## config.mk

```make
export PLATFORM = asap7
export DESIGN_NAME = seq_signed_multiplier
export DESIGN_NICKNAME = d
export VERILOG_FILES = /design/src/rtl/seq_signed_multiplier.sv
export SDC_FILE = /design/constraint.sdc
export NUM_CORES = 1
export LEC_CHECK = 0
export BUFFER_PORTS_ARGS = -buffer_cell BUFx2_ASAP7_75t_R
export CORE_MARGIN = 1
export CORE_UTILIZATION = 52
export CORNER = BC
export CTS_CLUSTER_SIZE = 30
export DETAILED_ROUTE_END_ITERATION = 8
export PLACE_DENSITY = 0.76
export SLEW_MARGIN = 10
export SYNTH_ARGS = -nofsm -noshare
export SYNTH_HDL_FRONTEND = slang
export SYNTH_SLANG_ARGS = --single-unit
```

## constraint.sdc

```tcl
# times in ps, capacitances in fF
create_clock -name CLK -period 350 [get_ports CLK]
set_clock_uncertainty 20 [all_clocks]
set_input_delay 35 -clock CLK [delete_from_list [all_inputs] [get_ports CLK]]
set_output_delay 35 -clock CLK [all_outputs]
set_load 1 [all_outputs]
```

## src/rtl/seq_signed_multiplier.sv

```systemverilog
// seq_signed_multiplier: radix-2 Booth multiplier, one partial product per clock.
// Returns the truncated WIDTH-bit result and the full signed 2*WIDTH-bit product.
`default_nettype none

module seq_signed_multiplier #(
  parameter int WIDTH = 8
) (
  input  logic                 CLK,
  input  logic                 RESET,
  input  logic                 START,
  input  logic [WIDTH-1:0]     DATA1,
  input  logic [WIDTH-1:0]     DATA2,
  output logic [WIDTH-1:0]     OUTPUT,
  output logic [2*WIDTH-1:0]   PRODUCT,
  output logic                 BUSY,
  output logic                 DONE
);

  localparam int CW = $clog2(WIDTH);
  localparam logic [CW-1:0] LAST_STEP = CW'(WIDTH - 1);

  typedef enum logic [1:0] {
    IDLE   = 2'd0,
    RUN    = 2'd1,
    FINISH = 2'd2
  } state_t;

  state_t              state;
  logic [2*WIDTH:0]    acc;
  logic [WIDTH-1:0]    mcand;
  logic [CW-1:0]       count;

  logic [WIDTH:0]      upper_ext;
  logic [WIDTH:0]      mcand_ext;
  logic [WIDTH:0]      sum;
  logic [2*WIDTH:0]    acc_next;

  // The add/subtract is one bit wider than the upper half so that the
  // most-negative multiplicand cannot overflow; that extra bit becomes the
  // new sign after the arithmetic shift.
  always_comb begin
    upper_ext = {acc[2*WIDTH], acc[2*WIDTH:WIDTH+1]};
    mcand_ext = {mcand[WIDTH-1], mcand};
    sum       = upper_ext;
    case (acc[1:0])
      2'b01:   sum = upper_ext + mcand_ext;
      2'b10:   sum = upper_ext - mcand_ext;
      default: sum = upper_ext;
    endcase
    acc_next = {sum, acc[WIDTH:1]};
  end

  always_ff @(posedge CLK or negedge RESET) begin
    if (!RESET) begin
      state   <= IDLE;
      acc     <= '0;
      mcand   <= '0;
      count   <= '0;
      OUTPUT  <= '0;
      PRODUCT <= '0;
      BUSY    <= 1'b0;
      DONE    <= 1'b0;
    end else begin
      case (state)
        IDLE, FINISH: begin
          DONE <= 1'b0;
          if (START) begin
            mcand <= DATA1;
            acc   <= {{WIDTH{1'b0}}, DATA2, 1'b0};
            count <= '0;
            BUSY  <= 1'b1;
            state <= RUN;
          end else begin
            state <= IDLE;
          end
        end
        RUN: begin
          acc   <= acc_next;
          count <= count + 1'b1;
          if (count == LAST_STEP) begin
            PRODUCT <= acc_next[2*WIDTH:1];
            OUTPUT  <= acc_next[WIDTH:1];
            BUSY    <= 1'b0;
            DONE    <= 1'b1;
            state   <= FINISH;
          end
        end
        default: begin
          BUSY  <= 1'b0;
          DONE  <= 1'b0;
          state <= IDLE;
        end
      endcase
    end
  end

endmodule

`default_nettype wire

```

=== After elaboration in Yosys (flattened, before gate mapping) ===
Index checks and enable logic that the tools add are counted.

* Muxes and demuxes: 13
* Reduce and logical (&&, ||, !) cells: 7
* Add/sub/neg operators: 3
* Equality and inequality tests: 7

{| class="wikitable"
|+ Operators by type and width
! kind !! count
|-
| $pmux W17 S2 || 1
|-
| $pmux W9 S2 || 1
|-
| $mux W17 || 1
|-
| $add A8 B8 Y9 || 1
|-
| $sub A8 B8 Y9 || 1
|-
| $reduce_and A2 Y1 || 4
|-
| $pmux W3 S2 || 1
|-
| $mux W1 || 5
|-
| $eq A2 B1 Y1 const B || 2
|-
| $eq A2 B2 Y1 const B || 2
|-
| $ne A2 B2 Y1 const B || 2
|-
| $pmux W2 S2 || 1
|-
| $add A3 B1 Y3 const B || 1
|-
| $eq A3 B3 Y1 const B || 1
|-
| $mux W3 || 1
|-
| $logic_not A2 Y1 || 1
|-
| $mux W2 || 1
|-
| $pmux W1 S2 || 1
|-
| $reduce_bool A2 Y1 || 1
|-
| $reduce_or A2 Y1 || 1
|}

* Input bits: 19
* Bits in registers: 56
* Output and inout port bits: 26

=== Depth between registers and ports, before layout ===
Gate-level depths: netlist of run 1.

* Depth in word-level cells: 4
* Mapped depth: 11
* Gate-level depth less buffers: 11

=== Worst setup path before layout of run 1 ===
OpenSTA, ideal clock, no wires.

* Kind: register to register
* Start point: register acc[1]
* End point: register acc[15]
* Required time: 315.1 ps
* Setup time: 14.9 ps
* Setup slack: 12.2 ps
* Arrival time: 302.9 ps
* Buffers on the path: 0
* Stages on the path, launching flop included: 12
* Period minus slack after synthesis: 337.8 ps
* Cells stage by stage: DFFASRHQNx1 INVx8 AO21x1 XOR2x2 FAx1 FAx1 MAJx2 OA211x2 OR5x1 OAI21x1 XNOR2x1 AO32x2

* Word-level cells in the longest chain between the ends: 3
* Elaborated cells on any way between the ends: 4
* Those cells by class: eq/ne (2); mux (2)

{| class="wikitable"
|+ RTL lines
! element !! RTL line !! source
|-
| from (decl) || 29 || <nowiki>logic [2*WIDTH:0] acc;</nowiki>
|-
| from (signal assigned) || 69 || <nowiki>acc <= {{WIDTH{1'b0}}, DATA2, 1'b0};</nowiki>
|-
| from (signal assigned) || 78 || <nowiki>acc <= acc_next;</nowiki>
|-
| $eq A2 B2 Y1 or $eq A2 B1 Y1 (tied branches) || 45 || <nowiki>case (acc[1:0])</nowiki>
|-
| $pmux W9 S2 (*) || 45 ||
|-
| $pmux W17 S2 (*) || 64 || <nowiki>case (state)</nowiki>
|}

Mark *: on every way between the ends. The rest lies on a longest branch, timed or not.
A chain may end at the register's enable or synchronous reset.

=== Worst setup path after layout of run 1 ===
Ends and elaborated chain as after synthesis.

==> impl_metrics.json, run 1 <==
{
  "std_cell_rows": 32,
  "wl_per_cell_um": 1.58,
  "min_period_ps": 343,
  "cp-start-kind": "register",
  "async_reset_ff_frac": 1.00,
  "status": "finished, final reports clean",
  "max_freq_mhz": 2920,
  "ys_warn_count": 1,
  "regToRegEndpoint": "acc[15]",
  "post-place-cells": 430,
  "synth_top_area_share": 0.425,
  "core-area_um2": 77.0,
  "m4_length_um": 76,
  "synth_most_common_cell": "DFFASRHQNx1",
  "port_buffers": 44,
  "io_pins": 45,
  "hold_violations": 0,
  "synthToLayoutAreaGrowth_pct": 20.4,
  "syn_area_um2": 41.9,
  "layout-drive-gt1-share": 0.387,
  "syn_inst": 295,
  "endpoint_kind": "register",
  "grt_pass1_vias": 2749,
  "cts_sinks": 47,
  "drc": 0,
  "fp.dieW_um": 11.0,
  "grt_first_pass_wirelength_um": 1250,
  "cts_resized": 0,
  "cap_violations": 0,
  "grt_max_degree": 48,
  "tightest_slew_ps": 150,
  "setup_viol": 0,
  "critPathRequiredTime_ps": 360,
  "drt_wl_total_um": 737,
  "synth_ff_type": "DFFASRHQNx1",
  "reg2reg_depth": 11,
  "die_y_um": 11.0,
  "root_buffer": "BUFx2",
  "drt-m2-wl_um": 265,
  "synth_seq_cells": 47,
  "grt.overflow.total": 0,
  "grt_usage": 0.0777,
  "regToRegSetupSlack_ps": 7,
  "rsz0062_at_grt": "no",
  "vias": 2915,
  "drt_iter0_drc": 166,
  "gp_congestion": 0.587,
  "critPathArrivalTime_ps": 353,
  "synth_area_per_cell_um2": 0.142,
  "netlist_top_cells_count": "47 x DFFASRHQNx1, 36 x INVx1, 34 x AO21x1",
  "synthDistinctLibCells": 39,
  "holdWs_ps": 2.61,
  "wl_m3_um": 361,
  "synth_area_leaders": "DFFASRHQNx1 42%, AO21x1 7.1%, XOR2x2 4.6%",
  "final_nets": 421,
  "cts_tree": "built",
  "hold_path.class": "input pin to register",
  "ant_nets": 0,
  "dpl.hpwl_um": 539,
  "synth_top_area_cell": "DFFASRHQNx1",
  "hold_end": "acc[6]",
  "htree_levels": 2,
  "num_antenna_cells": 0,
  "cp_max_fo": 8,
  "clock_path_buffers": 2,
  "seq_area_frac_synth": 0.425,
  "finalCritPeriodShare": 0.979,
  "crit_type": "register to register",
  "max_slew_margin": 0.533,
  "initial_core_util": 0.545,
  "cts_buffers": 5,
  "clk_pin_slew_ps": 36,
  "hold_depth": 4,
  "vias_per_cell": 6.27,
  "stdcell_count": 465,
  "finalSetupTns_ps": 0,
  "drv_slew": 0,
  "r2r-start": "acc[1]",
  "firstDrtPassIters": 4,
  "dieArea_um2": 121,
  "min-delay-start": "DATA2[5]",
  "clkLatencyLatePin_ps": 44
}
-- sequential cells by signal, indices dropped and copies added, names as in the netlist --
signal / cells
BUSY: 1
OUTPUT: 7
mcand: 8
PRODUCT: 9
state: 2
acc: 17
count: 3
-- layout by cell type, fill, tap and decap left out, types with 2 or more instances in the layout --
cell type / n
NAND2x1: 15
AND3x1: 6
OAI21x1: 2
NOR2x1: 21
AO22x1: 2
TIEHIx1: 47
AO32x1: 7
AO221x1: 2
AOI211x1: 2
DFFASRHQNx1: 47
OA21x2: 15
OA211x2: 9
FAx1: 2
BUFx2: 75
XNOR2x2: 6
MAJx2: 5
AND2x2: 13
BUFx3: 7
OR3x1: 2
OAI22x1: 6
OR2x2: 4
INVx1: 36
XOR2x2: 12
AO32x2: 2
AO21x1: 34
AOI21x1: 7
-- how the worst max path moves through the flow --
| stage | start | end | slack [ps] | cells after the start |
|---|---|---|---|---|
| after CTS | acc[1] | acc[15] | 6 | 11 |
| after floorplan | acc[1] | acc[15] | 12 | 11 |
| after detailed placement | acc[1] | acc[15] | 13 | 11 |
| after global routing | acc[1] | acc[15] | 2 | 11 |
| after global placement | acc[1] | acc[15] | 17 | 11 |
| final | acc[1] | acc[15] | 7 | 11 |
-- routing by layer --
metal,GRT usage,vias to the layer above,share of wire
M5,0.0302,0,0.045
M6,0,0,0
M3,0.152,162,0.49
M7,0,-,0
M2,0.178,1579,0.36
M4,0.0211,36,0.10
M1,-,1138,-
-- critical path, cell delays in order (launching register included) --
cell and delay, ps:
DFFASRHQNx1 64, INVx8 11, AO21x1 16, XOR2x2 22
FAx1 29, FAx1 26, MAJx2 31, OA211x2 25
OR5x1 35, OAI21x1 9, XNOR2x1 18, AO32x2 22
-- cells by family (layout without fill, tap and decap cells) --
| logic type | Yosys count | count (layout) | share of synthesized area |
|---|---|---|---|
| flip-flops | 47 | 47 | 0.425 |
| adder cells (fa/ha/maj) | 7 | 7 | 0.0254 |
| AO/OA/AOI/OAI | 90 | 90 | 0.234 |
| buffers and inverters | 62 | 122 | 0.0904 |
| XOR/XNOR | 19 | 19 | 0.0730 |
| other | 1 | 47 | 0.00104 |
| AND/OR/NAND/NOR | 69 | 69 | 0.151 |
-- timing repair --
action,4_1_cts,5_1_grt
setup buffers,0,1
endpoints found under the hold margin,29,0
hold buffers,26,0
setup endpoints to repair,0,1
-- stage by stage --
stage	utilization	setup WS (ps)	cell area, µm²
final	0.656	7.24	50.5
after detailed placement	0.617	13.5	47.5
after floorplan	-	12.2	44.0
after global routing	0.656	1.50	50.5
after CTS	0.655	6.35	50.4
after global placement	0.617	17.2	47.5
-- layout make-up --
cell class	count	area, µm²
fill	416	26.5
multi-input combinational	185	20.3
sequential	47	17.8
timing repair buffer	77	5.72
tie	47	2.06
tap	64	1.87
inverter	37	1.72
clock buffer	6	0.598
clock inverter	2	0.423
Power of run 1 is not shown: default switching activity piles up to over one toggle a cycle in this logic, so the estimate is an artifact.
==> run 2: changes to the inputs <==
HOLD_SLACK_MARGIN = 10.0   (was not set)
==> run 2 against run 1 <==
Net effect:
- first-iteration DRC count shrank 2.4%
- die area stayed put
- critical endpoint unchanged
- non-clock buffer count is 15 higher
- cell count grew 3.2%
- largest cell class unchanged
- register-to-register slack is essentially flat
- worst setup slack improved by 1.2 ps
- clock-buffer cell count stayed put
- fmax rose by 0.34%
- utilization grew 1.4 points
- routed wire length rose by 2.7%
==> impl_metrics.json, run 2 (synthesized netlist as in run 1, its figures left out) <==
{
  "status": "finished, final reports clean",
  "layout-drive-gt1-share": 0.409,
  "min_period_ps": 342,
  "setup_viol": 0,
  "final_nets": 436,
  "htree_levels": 2,
  "max_freq_mhz": 2930,
  "ant_nets": 0,
  "vias": 3059,
  "cts_tree": "built",
  "critPathArrivalTime_ps": 352,
  "drt_iter0_drc": 162,
  "root_buffer": "BUFx2",
  "io_pins": 45,
  "hold_path.class": "input pin to asynchronous set/reset pin",
  "max_slew_margin": 0.527,
  "clk_pin_slew_ps": 36,
  "std_cell_rows": 32,
  "clkLatencyLatePin_ps": 43,
  "fp.dieW_um": 11.0,
  "firstDrtPassIters": 4,
  "core-area_um2": 77.0,
  "placed_area_um2": 47.5,
  "endpoint_kind": "register",
  "cp-start-kind": "register",
  "initial_core_util": 0.545,
  "rsz0062_at_grt": "no",
  "grt_first_pass_wirelength_um": 1280,
  "vias_per_cell": 6.37,
  "wl_m3_um": 378,
  "crit_type": "register to register",
  "finalCritPeriodShare": 0.976,
  "layout_commonest_cell": "BUFx2",
  "grt_usage": 0.0800,
  "tightest_slew_ps": 151,
  "reg_top3": "acc: 17 flops, PRODUCT: 9 flops, mcand: 8 flops",
  "regMostFlops": "acc",
  "drt-m2-wl_um": 270,
  "dpl.hpwl_um": 539,
  "cp_max_fo": 8,
  "finalSetupTns_ps": 0,
  "synthToLayoutAreaGrowth_pct": 23.0,
  "port_buffers": 44,
  "wl_per_cell_um": 1.58,
  "cts_sinks": 47,
  "die_y_um": 11.0,
  "drc": 0,
  "drt_wl_total_um": 757,
  "n_fill_cell": 413,
  "grt_max_degree": 48,
  "dieArea_um2": 121,
  "critPathRequiredTime_ps": 361,
  "num_antenna_cells": 0,
  "clock_path_buffers": 2,
  "gp_congestion": 0.587,
  "cap_violations": 0,
  "final_cell_area_um2": 51.6,
  "grt.overflow.total": 0,
  "final_cell_mix": "90 x BUFx2, 47 x DFFASRHQNx1, 47 x TIEHIx1",
  "hold_violations": 0,
  "drv_slew": 0,
  "cts_buffers": 5,
  "cts_resized": 0,
  "fin_util": 0.670,
  "m4_length_um": 72,
  "grt_pass1_vias": 2828,
  "largest_register_ffs": 17
}
## run 2: per-stage QoR
step / hold slack [ps] / setup WS, ps / std cells
6_report: 7.08 / 8.40 / 480
5_1_grt: 10.7 / 1.51 / 480
3_3_place_gp: 19.3 / 17.2 / 430
3_5_place_dp: 21.2 / 13.5 / 430
2_1_floorplan: -1.90 / 12.2 / 341
4_1_cts: 10.2 / 6.35 / 479
## run 2: worst paths after layout
check | from | cells after the start | slack [ps] | to
min | RESET | 2 | 7 | acc[3]
max in group asynchronous | RESET | 2 | 271 | acc[16]
min in group CLK | DATA2[0] | 5 | 12 | acc[1]
max | acc[1] | 11 | 8 | acc[15]
min reg2reg | PRODUCT[8] | 1 | 21 | PRODUCT[8]
max reg2reg | acc[1] | 11 | 8 | acc[15]
## run 2: final cells by class
type | count | area (µm²) | share of cell area
tap | 64 | 1.87 | 0.0362
multi-input combinational | 185 | 20.3 | 0.393
tie | 47 | 2.06 | 0.0399
timing repair buffer | 92 | 6.81 | 0.132
clock buffer | 6 | 0.598 | 0.0116
clock inverter | 2 | 0.423 | 0.00820
inverter | 37 | 1.72 | 0.0334
sequential | 47 | 17.8 | 0.345
## run 2: what timing repair did
item                                   4_1_cts  5_1_grt
setup endpoints to repair                    0        1
endpoints found under the hold margin       63        0
setup buffers                                0        1
hold buffers                                41        0
## run 2: routing by layer
metal  vias up  GRT usage  part of all wire
M1        1168          -                 -
M2        1671      0.180              0.36
M3         185      0.159              0.50
M4          35     0.0211             0.095
M5           0     0.0316             0.048
M6           0          0                 0
M7           -          0                 0
## run 2: critical path, stage by stage (launching register included)
cell	delay [ps]
DFFASRHQNx1	64
INVx8	11
AO21x1	16
XOR2x2	22
FAx1	29
FAx1	26
MAJx2	31
OA211x2	25
OR5x1	35
OAI21x1	9
XNOR2x1	18
AO32x2	22
Power of run 2 is left out for the same reason.
==> run 3: changes to the inputs <==
PLACE_DENSITY = 0.78   (was 0.76)
==> run 3 against run 2 <==
Net effect:
- register-to-register slack hardly changed
- final area decreased by 0.93%
- routed wire length fell by 3.0%
- highest routed layer unchanged
==> impl_metrics.json, run 3 (synthesized netlist as in run 1, its figures left out) <==
{
  "reg_top3": "acc: 17 flops, PRODUCT: 9 flops, mcand: 8 flops",
  "gp_congestion": 0.583,
  "fp.dieW_um": 11.0,
  "gr-usage-m4": 0.0215,
  "critPathRequiredTime_ps": 359,
  "final_nets": 434,
  "cts_setup_buffers": 0,
  "tightest_slew_ps": 157,
  "vias": 3056,
  "fin_util": 0.664,
  "regToRegEndpoint": "acc[15]",
  "min_period_ps": 341,
  "drt_wl_total_um": 734,
  "grt_max_degree": 48,
  "drv_slew": 0,
  "vias_per_cell": 6.39,
  "setup_slack_ps": 8.80,
  "cap_violations": 0,
  "pre_cts_ws_ps": 13.9,
  "grt_pass1_vias": 2784,
  "post-place-cells": 429,
  "slowest_delay_ps": 64,
  "finalCritPeriodShare": 0.975,
  "layout-drive-gt1-share": 0.406,
  "cts_resized": 0,
  "max_slew_margin": 0.510,
  "layout_commonest_cell": "BUFx2",
  "port_buffers": 44,
  "num_antenna_cells": 0,
  "clock_path_buffers": 2,
  "synthToLayoutAreaGrowth_pct": 21.8,
  "grt-busiest-layer": "M2",
  "dpl.hpwl_um": 527,
  "firstDrtPassIters": 4,
  "drc": 0,
  "finalSetupTns_ps": 0,
  "largest_register_ffs": 17,
  "initial_core_util": 0.545,
  "grt_first_pass_wirelength_um": 1220,
  "clkLatencyLatePin_ps": 43,
  "final_cell_mix": "90 x BUFx2, 47 x DFFASRHQNx1, 47 x TIEHIx1",
  "hold_violations": 0,
  "reg2reg_depth": 11,
  "crit_type": "register to register",
  "regToRegSetupSlack_ps": 9,
  "stdcell_count": 478,
  "cts_tree": "built",
  "grt_util_m3": 0.155,
  "cp_max_fo": 8,
  "std_cell_rows": 32,
  "grt.overflow.total": 0,
  "die_y_um": 11.0,
  "max_freq_mhz": 2930,
  "seq_area_um2": 17.8,
  "io_pins": 45,
  "hold_path.class": "input pin to asynchronous set/reset pin",
  "wl_per_cell_um": 1.54,
  "setup_viol": 0,
  "clk_pin_slew_ps": 35,
  "n_fill_cell": 423,
  "slowest_stage": "DFFASRHQNx1",
  "path_cells": "INVx8, AO21x1, XOR2x2, FAx1, FAx1, MAJx2, OA211x2, OR5x1, OAI21x1, XNOR2x1, AO32x2",
  "cts_sinks": 47,
  "endpoint_kind": "register",
  "rsz0062_at_grt": "no",
  "status": "finished, final reports clean",
  "drt_iter0_drc": 104,
  "cp-start-kind": "register",
  "dieArea_um2": 121,
  "core-area_um2": 77.0,
  "ant_nets": 0,
  "regMostFlops": "acc",
  "cts_buffers": 5,
  "grt_usage": 0.0768,
  "multi_input_area_um2": 20.3,
  "crit_top_cell": "FAx1",
  "htree_levels": 2,
  "r2r-start": "acc[1]",
  "root_buffer": "BUFx2",
  "critPathArrivalTime_ps": 351,
  "use_m2": 0.167
}
-- run 3: what timing repair did --
item,4_1_cts,5_1_grt
endpoints found under the setup margin,0,1
hold buffers,41,0
hold endpoints to repair,63,0
-- run 3: per-layer routing --
layer	vias to the layer above	routed length (µm)	share of wire
M7	-	0	0
M6	0	0	0
M5	0	39	0.053
M4	32	80	0.11
M3	215	355	0.48
M2	1645	259	0.35
M1	1164	-	-
-- run 3: worst max path at each step --
stage	cells past startpoint	slack, ps	end	startpoint
floorplan	11	12	acc[15]	acc[1]
global placement	11	17	acc[15]	acc[1]
detailed placement	11	14	acc[15]	acc[1]
CTS	11	6	acc[15]	acc[1]
global route	11	3	acc[15]	acc[1]
finish	11	9	acc[15]	acc[1]
-- run 3: layout make-up --
class,instances,area share
Multi-Input combinational cell,185,0.397
Tap cell,64,0.0365
Clock buffer,6,0.0106
Timing Repair Buffer,90,0.130
Inverter,37,0.0337
Clock inverter,2,0.00342
Sequential cell,47,0.349
Tie cell,47,0.0402
-- run 3: per-stage QoR --
stage / hold WS, ps / instance area [µm²]
after floorplan: -1.90 / 44.0
after global placement: 19.3 / 47.4
after detailed placement: 20.6 / 47.4
after CTS: 10.4 / 51.1
after global routing: 10.4 / 51.1
final: 7.35 / 51.1
-- run 3: worst max-delay path, delay by kind of cell (launching register included) --
kind            cells  cell delay (ps)
xor+xnor            2               39
fa+ha+maj           3               84
compound gates      4               72
buf+inv             1               11
flops               1               64
simple gates        1               36
Power of run 3 is left out for the same reason.
